[config.mk]
export PLATFORM = asap7
export DESIGN_NAME = fft_pingpong_ctrl
export DESIGN_NICKNAME = d
export VERILOG_FILES = /design/src/rtl/fft_pp_pkg.sv /design/src/rtl/fft_pp_bank_fsm.sv /design/src/rtl/fft_pingpong_ctrl.sv
export SDC_FILE = /design/constraint.sdc
export NUM_CORES = 1
export LEC_CHECK = 0
export BUFFER_PORTS_ARGS = -buffer_cell BUFx2_ASAP7_75t_R
export CELL_PAD_IN_SITES_DETAIL_PLACEMENT = 0
export CELL_PAD_IN_SITES_GLOBAL_PLACEMENT = 1
export CORE_MARGIN = 1.5
export CORE_UTILIZATION = 30
export CORNER = BC
export DETAILED_ROUTE_END_ITERATION = 8
export GPL_TIMING_DRIVEN = 0
export PLACE_DENSITY_LB_ADDON = 0.1
export SYNTH_ARGS = -nofsm -noshare
export SYNTH_HDL_FRONTEND = slang
export SYNTH_SLANG_ARGS = --single-unit
export TNS_END_PERCENT = 1
[constraint.sdc]
# times in ps, capacitances in fF
create_clock -name clock_c -period 330 [get_ports clock_c]
set_clock_uncertainty 5 [all_clocks]
set_input_delay 66 -clock clock_c [delete_from_list [all_inputs] [get_ports clock_c]]
set_output_delay 66 -clock clock_c [all_outputs]
set_load 1 [all_outputs]
[src/rtl/fft_pp_pkg.sv]
// fft_pp_pkg: shared types and helpers for the FFT output ping-pong controller.
//   ADDR_W_DEF   default bank address width (256-entry banks)
//   bank_state_t per-bank life cycle EMPTY -> FILLING -> FULL -> DRAINING
//   bitrev()     reverses the low w bits of an address
package fft_pp_pkg;

  localparam int ADDR_W_DEF = 8;
  localparam int MAX_W      = 16;

  typedef enum logic [1:0] {
    EMPTY    = 2'd0,
    FILLING  = 2'd1,
    FULL     = 2'd2,
    DRAINING = 2'd3
  } bank_state_t;

  // Reverses bits [w-1:0] of x; bits at and above w come back as zero.
  function automatic logic [MAX_W-1:0] bitrev(input logic [MAX_W-1:0] x, input int w);
    logic [MAX_W-1:0] r;
    r = '0;
    for (int i = 0; i < MAX_W; i++) begin
      if (i < w) r[i] = x[w-1-i];
    end
    return r;
  endfunction

endpackage

[src/rtl/fft_pp_bank_fsm.sv]
// fft_pp_bank_fsm: life-cycle state of one ping-pong bank.
//   clock_c, reset   clock and asynchronous active-high reset
//   wr_first         first write of a frame lands in this bank
//   wr_last          final write of a frame lands in this bank
//   rd_first         first read of a frame is taken from this bank
//   rd_last          final read of a frame is taken from this bank
//   state            current bank state
module fft_pp_bank_fsm
  import fft_pp_pkg::*;
(
  input  logic        clock_c,
  input  logic        reset,
  input  logic        wr_first,
  input  logic        wr_last,
  input  logic        rd_first,
  input  logic        rd_last,
  output bank_state_t state
);

  bank_state_t state_q, state_d;

  always_ff @(posedge clock_c or posedge reset) begin
    if (reset) state_q <= EMPTY;
    else       state_q <= state_d;
  end

  // The last-event checks come first so a degenerate one-entry bank still
  // completes its frame in a single access.
  always_comb begin
    state_d = state_q;
    unique case (state_q)
      EMPTY: begin
        if (wr_last)       state_d = FULL;
        else if (wr_first) state_d = FILLING;
      end
      FILLING: begin
        if (wr_last) state_d = FULL;
      end
      FULL: begin
        if (rd_last)       state_d = EMPTY;
        else if (rd_first) state_d = DRAINING;
      end
      DRAINING: begin
        if (rd_last) state_d = EMPTY;
      end
      default: state_d = EMPTY;
    endcase
  end

  assign state = state_q;

endmodule

[src/rtl/fft_pingpong_ctrl.sv]
// fft_pingpong_ctrl: address/strobe sequencer for the FFT output reorder
// buffer. Samples are written into the filling bank at bit-reversed
// addresses while the other bank drains in natural order.
//   clock_c, reset, enable         clock, async active-high reset, clock enable
//   wr_valid / wr_ready / wr_en    upstream handshake and bank write strobe
//   wr_bank, wr_addr               bank being filled, bit-reversed address
//   rd_ready / rd_en               downstream accept and bank read strobe
//   rd_bank, rd_addr               bank being drained, natural-order address
//   out_valid, out_sel, frame_last read-side flags delayed by RD_LAT
//   overflow                       sticky: sample offered while not ready
module fft_pingpong_ctrl
  import fft_pp_pkg::*;
#(
  parameter int ADDR_W = ADDR_W_DEF,
  parameter int RD_LAT = 1
) (
  input  logic              clock_c,
  input  logic              reset,
  input  logic              enable,
  input  logic              wr_valid,
  output logic              wr_ready,
  output logic              wr_en,
  output logic              wr_bank,
  output logic [ADDR_W-1:0] wr_addr,
  input  logic              rd_ready,
  output logic              rd_en,
  output logic              rd_bank,
  output logic [ADDR_W-1:0] rd_addr,
  output logic              out_valid,
  output logic              out_sel,
  output logic              frame_last,
  output logic              overflow
);

  localparam logic [ADDR_W-1:0] CNT_MAX = '1;

  logic [ADDR_W-1:0] wr_cnt_q, wr_cnt_d;
  logic [ADDR_W-1:0] rd_cnt_q, rd_cnt_d;
  logic              wr_bank_q, wr_bank_d;
  logic              rd_bank_q, rd_bank_d;
  logic              ovf_q, ovf_d;
  logic [RD_LAT-1:0] vld_q, sel_q, last_q;
  bank_state_t       bank_st [2];

  logic wr_open, rd_open;

  assign wr_open = (bank_st[wr_bank_q] == EMPTY) || (bank_st[wr_bank_q] == FILLING);
  assign rd_open = (bank_st[rd_bank_q] == FULL)  || (bank_st[rd_bank_q] == DRAINING);

  // Strobes are masked while reset is held so nothing reaches the RAMs
  // during the asynchronous clear.
  assign wr_ready = enable & ~reset & wr_open;
  assign wr_en    = wr_valid & wr_ready;
  assign rd_en    = enable & ~reset & rd_ready & rd_open;

  assign wr_bank  = wr_bank_q;
  assign wr_addr  = ADDR_W'(bitrev(MAX_W'(wr_cnt_q), ADDR_W));
  assign rd_bank  = rd_bank_q;
  assign rd_addr  = rd_cnt_q;

  for (genvar b = 0; b < 2; b++) begin : g_bank
    logic wr_hit, rd_hit;
    assign wr_hit = wr_en & (wr_bank_q == 1'(b));
    assign rd_hit = rd_en & (rd_bank_q == 1'(b));

    fft_pp_bank_fsm u_bank (
      .clock_c  (clock_c),
      .reset    (reset),
      .wr_first (wr_hit & (wr_cnt_q == '0)),
      .wr_last  (wr_hit & (wr_cnt_q == CNT_MAX)),
      .rd_first (rd_hit & (rd_cnt_q == '0)),
      .rd_last  (rd_hit & (rd_cnt_q == CNT_MAX)),
      .state    (bank_st[b])
    );
  end

  always_comb begin
    wr_cnt_d  = wr_cnt_q;
    wr_bank_d = wr_bank_q;
    rd_cnt_d  = rd_cnt_q;
    rd_bank_d = rd_bank_q;
    ovf_d     = ovf_q | (wr_valid & enable & ~wr_ready);
    if (wr_en) begin
      wr_cnt_d = wr_cnt_q + ADDR_W'(1);
      if (wr_cnt_q == CNT_MAX) wr_bank_d = ~wr_bank_q;
    end
    if (rd_en) begin
      rd_cnt_d = rd_cnt_q + ADDR_W'(1);
      if (rd_cnt_q == CNT_MAX) rd_bank_d = ~rd_bank_q;
    end
  end

  always_ff @(posedge clock_c or posedge reset) begin
    if (reset) begin
      wr_cnt_q  <= '0;
      rd_cnt_q  <= '0;
      wr_bank_q <= 1'b0;
      rd_bank_q <= 1'b0;
      ovf_q     <= 1'b0;
    end else if (enable) begin
      wr_cnt_q  <= wr_cnt_d;
      rd_cnt_q  <= rd_cnt_d;
      wr_bank_q <= wr_bank_d;
      rd_bank_q <= rd_bank_d;
      ovf_q     <= ovf_d;
    end
  end

  // Read-side flags ride a RD_LAT-deep shift register matching the RAM
  // read latency; it freezes with enable so flags stay aligned with data.
  always_ff @(posedge clock_c or posedge reset) begin
    if (reset) begin
      vld_q  <= '0;
      sel_q  <= '0;
      last_q <= '0;
    end else if (enable) begin
      vld_q[0]  <= rd_en;
      sel_q[0]  <= rd_bank_q;
      last_q[0] <= rd_en & (rd_cnt_q == CNT_MAX);
      for (int i = 1; i < RD_LAT; i++) begin
        vld_q[i]  <= vld_q[i-1];
        sel_q[i]  <= sel_q[i-1];
        last_q[i] <= last_q[i-1];
      end
    end
  end

  assign out_valid  = vld_q[RD_LAT-1];
  assign out_sel    = sel_q[RD_LAT-1];
  assign frame_last = last_q[RD_LAT-1];
  assign overflow   = ovf_q;

endmodule

**Word level (Yosys, flattened, before mapping)**

Cells that the tools add are included.

- Add/subtract/negate cells: 2
- Magnitude comparators: 2
- Equality and inequality tests: 19
- Multiplexer cells: 20
- Bitwise operators: 27
- Reductions and logical operators: 13

Operator list:

| kind | number |
|---|---|
| $mux W2 | 18 |
| $and A1 B1 Y1 | 20 |
| $add A8 B1 Y8 const B | 2 |
| $eq A8 B8 Y1 const B | 2 |
| $logic_not A8 Y1 | 2 |
| $pmux W2 S4 | 2 |
| $eq A2 B2 Y1 const B | 6 |
| $ne A3 B1 Y1 const B | 4 |
| $ne A2 B1 Y1 const B | 4 |
| $reduce_and A4 Y1 | 2 |
| $eq A2 B1 Y1 const B | 3 |
| $logic_not A2 Y1 | 3 |
| $reduce_and A3 Y1 | 2 |
| $ge A2 B2 Y1 const B | 2 |
| $not A1 Y1 | 4 |
| $not A1 Y2 | 2 |
| $reduce_and A2 Y1 | 2 |
| $logic_or A1 B1 Y1 | 2 |
| $or A1 B1 Y1 | 1 |

- Register bits: 26
- Input bits: 5
- Output and inout port bits: 25
- Logic and storage cells: 93

**Longest topological paths before layout**

Gate-level depths: netlist of the first run.

- Depth after elaboration: 13
- Gate-level depth with buffers: 5
- Mapped depth without buffers: 5

**Cells and area by module**

A second synthesis of the first run with hierarchy kept.

- Cell total of the unflattened synthesis: 145
- Area total of the unflattened synthesis: 20.718 um^2

Modules (own cells, without submodules):

| module | instances | cells an instance | area an instance (um^2) |
|---|---|---|---|
| fft_pingpong_ctrl | 1 | 121 | 17.627 |
| fft_pp_bank_fsm | 2 | 12 | 1.545 |

**Worst setup path before layout of the first run**

Ideal clock, no wire load.

- Path kind: input port to output port
- Start: in reset
- End: out rd_en
- Arrival: 171.3 ps
- Data required time: 259.0 ps
- Slack: 87.7 ps
- Stages: 4
- Path buffers: 0
- Cell sequence: INVx2 -> AND3x1 -> OAI21x1 -> INVx1

- Longest elaborated chain between the ends: 4

RTL lines:

| element | line | RTL |
|---|---|---|
| start: declaration | fft_pingpong_ctrl.sv:18 | `input logic reset,` |
| $not A1 Y1 | fft_pingpong_ctrl.sv:54 | `assign rd_en = enable & ~reset & rd_ready & rd_open;` |
| $and A1 B1 Y1 (3 in a row) | fft_pingpong_ctrl.sv:54 |  |
| end: declaration | fft_pingpong_ctrl.sv:26 | `output logic rd_en,` |

No other way between the ends.

**Worst setup path in the final report of the first run**

Same ends and word-level chain as after synthesis.

==> impl_metrics.json, run 1 <==
{
  "status": "finished clean",
  "fmax_mhz": 3410,
  "post-cts-setup-buffers": 0,
  "die_h_um": 10.6,
  "timing.rr.end": "g_bank[1].u_bank.state[1]",
  "overflow": 0,
  "utilization_pct": 40.6,
  "port_buffers": 29,
  "num_rows": 27,
  "cts_tree": "built",
  "r2r-start": "wr_cnt_q[3]",
  "synthDistinctLibCells": 23,
  "grt_usage_pct": 3.62,
  "tns_ps": 0,
  "slew_headroom_pct": 74.2,
  "postCtsHoldBufs": 0,
  "final_nets": 177,
  "synth_area_per_cell_um2": 0.150,
  "antennaDiodeCount": 0,
  "use_m4_pct": 1.95,
  "initial_core_util_pct": 31.3,
  "wirelength_um": 315,
  "die_area_um2": 112,
  "top_usage_layer": "M2",
  "critPathKind": "in -> out",
  "worst_slew_pin_slew_ps": 82.5,
  "first_pass_iters": 2,
  "htreeDepth": 1,
  "die_w_um": 10.6,
  "num_vias": 1095,
  "vdd_drop_max_v": 0.00180,
  "coreArea_um2": 55.1,
  "seq_area_frac_synth_pct": 52.7,
  "timing.final.crit_share_pct": 88.8,
  "setup_viol": 0,
  "drv_cap": 0,
  "power_density_nw_per_um2": 8850,
  "syn-instance-count": 115,
  "crit_required_ps": 259,
  "maxSlewViolCount": 0,
  "hold_viol": 0,
  "vias_per_cell": 4.87,
  "r2r_cells": 5,
  "ys.warnings.count": 1,
  "wl_per_cell_um": 1.40,
  "grt_pass1_vias": 1102,
  "area_growth_pct": 29.5,
  "rsz0062_at_grt": "false",
  "antenna_left": 0,
  "clk_root_buffer_cell": "BUFx2",
  "drt_iter0_drc": 12,
  "critPathArrivalTime_ps": 222,
  "netlist_area_um2": 17.3,
  "drive_above_1_share_pct": 36.3,
  "cts_sinks": 24,
  "grt_first_pass_wirelength_um": 515,
  "ff2ff_setup_slack_ps": 136,
  "place.gp.congestion": 0.487,
  "use_m3_pct": 6.67,
  "use_m2_pct": 7.89,
  "p_leak_uw": 0.0113,
  "dp_hpwl_um": 247,
  "drc_errors": 0,
  "path_clk_slew_ps": 30,
  "critPathLaunchType": "input port",
  "ys_ff_latch": 24,
  "cts-resized-gates": 0,
  "min_path_type": "in -> async",
  "end_kind": "output port",
  "cts_buffers": 3,
  "cts_buffer_depth": 2,
  "grt_max_degree": 27,
  "io_pins": 30,
  "finalCriticalPeriod_ps": 293,
  "clk_latency_ps": 36,
  "path_max_fanout": 26,
  "fill_cells": 303
}
per-layer routing:
metal | part of all wire [%] | wire length [um]
M7 | 0 | 0
M6 | 0 | 0
M5 | 2.9 | 9
M4 | 8.6 | 27
M3 | 45 | 141
M2 | 43 | 137
placed cells by master (no fill, tap or decap):
master       count
BUFx2           32
INVx1           26
DFFASRHQNx1     24
TIEHIx1         24
XNOR2x2         10
AND2x2           8
OR4x1            6
OAI21x1          6
OR3x1            5
AO21x1           3
AND3x1           3
OR3x2            3
NOR2x1           3
INVx2            2
AOI21x1          2
XNOR2x1          2
OR2x2            2
NAND2x1          2
OA21x2           2
OR4x2            1
OA211x2          1
AO32x1           1
OR5x1            1
AO22x1           1
BUFx8            1
report_power, final:
| part | leakage [uW] | internal, uW | switching (uW) |
|---|---|---|---|
| Sequential | 0.00269 | 89.4 | 9.44 |
| Clock | 0.000283 | 26.1 | 33.2 |
| Combinational | 0.00837 | 21.4 | 18.5 |
sequential cells by signal, summed over array words and instances (netlist names):
register / cells
rd_bank: 1
g_bank.u_bank.state: 2
wr_bank: 1
rd_addr: 8
out_valid: 1
out_sel: 1
wr_cnt_q: 8
overflow: 1
frame_last: 1
area by class of cell:
type,instances,area (um2),area share (%)
flip-flops and latches,24,9.10,40.7
multi-input cells,62,6.88,30.8
repair buffers,29,2.11,9.45
well taps,54,1.57,7.04
inverters,28,1.25,5.61
tie cells,24,1.05,4.69
clock buffers,4,0.394,1.76
through the flow:
step / hold slack, ps / setup slack, ps / power (uW) / cell area (um2) / cells
detailed placement: 40.8 / 35.3 / 142 / 22.0 / 221
CTS: 39.9 / 35.1 / 200 / 22.4 / 225
global placement: 40.0 / 37.7 / 141 / 22.0 / 221
global route: 39.4 / 29.5 / 206 / 22.4 / 225
finish: 40.0 / 37.1 / 198 / 22.4 / 225
floorplan: 40.0 / 87.7 / 127 / 18.3 / 138
critical path, stage by stage:
cell,delay [ps]
BUFx2,14
INVx2,36
AND3x1,37
OAI21x1,29
INVx1,19
BUFx2,17
synth_stat cells:
cell type,count,area [um2]
TIEHIx1,1,0.0437
AO21x1,3,0.262
AND3x1,3,0.262
AOI21x1,2,0.233
AO32x1,1,0.117
AO22x1,1,0.131
INVx1,26,1.14
INVx2,2,0.117
AND2x2,8,0.700
XNOR2x2,10,1.60
NAND2x1,2,0.175
NOR2x1,3,0.262
OR2x2,2,0.175
OR5x1,1,0.117
OA211x2,1,0.117
OR3x2,3,0.306
DFFASRHQNx1,24,9.10
OR4x2,1,0.117
OA21x2,2,0.204
XNOR2x1,2,0.350
OR3x1,5,0.437
OR4x1,6,0.612
OAI21x1,6,0.700
cell families (layout without fill, tap and decap cells):
logic type	Yosys count	after routing	share of synthesized area [%]
AO/OA/AOI/OAI	16	16	10.2
XOR/XNOR	12	12	11.3
buffers and inverters	28	61	7.26
flip-flops	24	24	52.7
other	1	24	0.253
AND/OR/NAND/NOR	34	34	18.3
worst max path at each step:
stage                      from  endpoint  slack (ps)  cells after the start
after floorplan           reset     rd_en          88                      4
after global placement    reset     rd_en          38                      6
after detailed placement  reset     rd_en          35                      6
after CTS                 reset     rd_en          35                      6
after global routing      reset     rd_en          29                      6
final                     reset     rd_en          37                      6
No activity file was read; power rests on OpenSTA's default activity.
==> run 2: changes to the inputs <==
--- a/config.mk
+++ b/config.mk
@@ -5,15 +5,15 @@
 export SDC_FILE = /design/constraint.sdc
 export NUM_CORES = 1
 export LEC_CHECK = 0
-export BUFFER_PORTS_ARGS = -buffer_cell BUFx2_ASAP7_75t_R
 export CELL_PAD_IN_SITES_DETAIL_PLACEMENT = 0
 export CELL_PAD_IN_SITES_GLOBAL_PLACEMENT = 1
 export CORE_MARGIN = 1.5
 export CORE_UTILIZATION = 30
 export CORNER = BC
 export DETAILED_ROUTE_END_ITERATION = 8
+export DONT_BUFFER_PORTS = 1
 export GPL_TIMING_DRIVEN = 0
-export PLACE_DENSITY_LB_ADDON = 0.1
+export PLACE_DENSITY = 0.53
 export SYNTH_ARGS = -nofsm -noshare
 export SYNTH_HDL_FRONTEND = slang
 export SYNTH_SLANG_ARGS = --single-unit
--- a/constraint.sdc
+++ b/constraint.sdc
@@ -3,4 +3,4 @@
 set_clock_uncertainty 5 [all_clocks]
 set_input_delay 66 -clock clock_c [delete_from_list [all_inputs] [get_ports clock_c]]
 set_output_delay 66 -clock clock_c [all_outputs]
-set_load 1 [all_outputs]
+set_load 2 [all_outputs]
==> run 2 against run 1 <==
Fmax up 11%. Largest power group unchanged. Global-route usage down 0.13 points. Critical path depth down 2. Critical path type unchanged. Combinational power down 18%. Final cell count down 13%. Sequential power about the same.
==> impl_metrics.json, run 2 (synthesized netlist as in run 1, its figures left out) <==
{
  "status": "finished clean",
  "overflow": 0,
  "path_max_fanout": 26,
  "multi_input_area_um2": 6.88,
  "drc_errors": 0,
  "pre_cts_ws_ps": 63.4,
  "tns_ps": 0,
  "setup_viol": 0,
  "p_comb_share_pct": 18.0,
  "p_leak_uw": 0.00934,
  "critPathArrivalTime_ps": 192,
  "grt_first_pass_wirelength_um": 486,
  "port_buffers": 0,
  "initial_core_util_pct": 31.3,
  "r2r_cells": 5,
  "grt_max_degree": 27,
  "p_sw_uw": 63.1,
  "final_nets": 148,
  "clk_root_buffer_cell": "BUFx2",
  "hold_viol": 0,
  "vdd_drop_max_v": 0.00167,
  "path_clk_slew_ps": 32,
  "antenna_left": 0,
  "critPathLaunchType": "input port",
  "wl_per_cell_um": 1.55,
  "seqCellArea_um2": 9.10,
  "critPathKind": "in -> out",
  "layout_commonest_cell": "INVx1",
  "grt_usage_pct": 3.50,
  "drt_iter0_drc": 22,
  "die_h_um": 10.6,
  "min_path_type": "in -> async",
  "die_area_um2": 112,
  "power.internal_uw": 118,
  "end_kind": "output port",
  "wirelength_um": 303,
  "cts_buffer_depth": 2,
  "vias_per_cell": 5.28,
  "maxSlewViolCount": 0,
  "fill_cells": 316,
  "timing.rr.end": "wr_cnt_q[7]",
  "total_power_uw": 181,
  "htreeDepth": 1,
  "num_vias": 1034,
  "cts_tree": "built",
  "grt_pass1_vias": 973,
  "cts_sinks": 24,
  "swShare_pct": 34.9,
  "post-cts-setup-buffers": 0,
  "place.gp.congestion": 0.478,
  "coreArea_um2": 55.1,
  "cts-resized-gates": 0,
  "setup_ws_ps": 67.1,
  "rsz0062_at_grt": "false",
  "drive_above_1_share_pct": 23.2,
  "num_rows": 27,
  "power_density_nw_per_um2": 8960,
  "clk_latency_ps": 37,
  "final_cell_mix": "INVx1, DFFASRHQNx1, TIEHIx1",
  "power_frac_clock_pct": 27.3,
  "drv_cap": 0,
  "first_pass_iters": 3,
  "ff2ff_setup_slack_ps": 133,
  "fmax_mhz": 3800,
  "dp_hpwl_um": 240,
  "cts_buffers": 3,
  "slew_headroom_pct": 75.1,
  "postCtsHoldBufs": 0,
  "worst_slew_pin_slew_ps": 79.5,
  "finalCriticalPeriod_ps": 263,
  "timing.final.crit_share_pct": 79.7,
  "antennaDiodeCount": 0,
  "crit_required_ps": 259,
  "area_growth_pct": 16.6,
  "r2r-start": "wr_bank",
  "p_seq_share_pct": 54.6,
  "io_pins": 30,
  "hold_ws_ps": 22.5,
  "die_w_um": 10.6
}
==> run 2: power groups by stage <==
stage | combinational, uW | clock (uW) | sequential, uW
5_1_grt | 34.6 | 54.7 | 99.7
6_report | 32.6 | 49.4 | 98.7
3_3_place_gp | 32.8 | 0 | 101
4_1_cts | 33.1 | 51.5 | 98.9
3_5_place_dp | 33.1 | 0 | 101
2_1_floorplan | 30.5 | 0 | 100
==> run 2: area by class of cell <==
cell class	count	share of cell area (%)
inverters	28	6.22
clock buffers	3	1.09
clock inverters	1	0.362
flip-flops and latches	24	45.2
tie cells	24	5.21
well taps	54	7.81
multi-input cells	62	34.2
==> run 2: worst max-delay path: stages <==
cell     delay [ps]
INVx2            32
AND3x1           37
OAI21x1          29
INVx1            25
==> run 2: per-stage QoR <==
stage          instance area (um2)  std cells  utilization (%)
6_report                      20.1        196             36.6
5_1_grt                       20.1        196             36.6
4_1_cts                       20.1        196             36.6
3_5_place_dp                  19.9        192             36.0
3_3_place_gp                  19.9        192             36.0
2_1_floorplan                 18.3        138                -
==> run 2: worst max path at each step <==
stage               startpoint     to  slack, ps  depth (start not counted)
floorplan                reset  rd_en         84                          4
global placement         reset  rd_en         65                          4
detailed placement       reset  rd_en         63                          4
CTS                      reset  rd_en         64                          4
global route             reset  rd_en         55                          4
finish                   reset  rd_en         67                          4
==> run 2: routing by layer <==
layer / GRT usage, % / share of wire (%) / wire (um) / vias up
M4: 2.13 / 13 / 38 / 14
M1: - / - / - / 389
M5: 1.04 / 3.0 / 9 / 0
M6: 0 / 0 / 0 / 0
M7: 0 / 0 / 0 / -
M2: 7.81 / 41 / 124 / 576
M3: 6.19 / 43 / 130 / 55
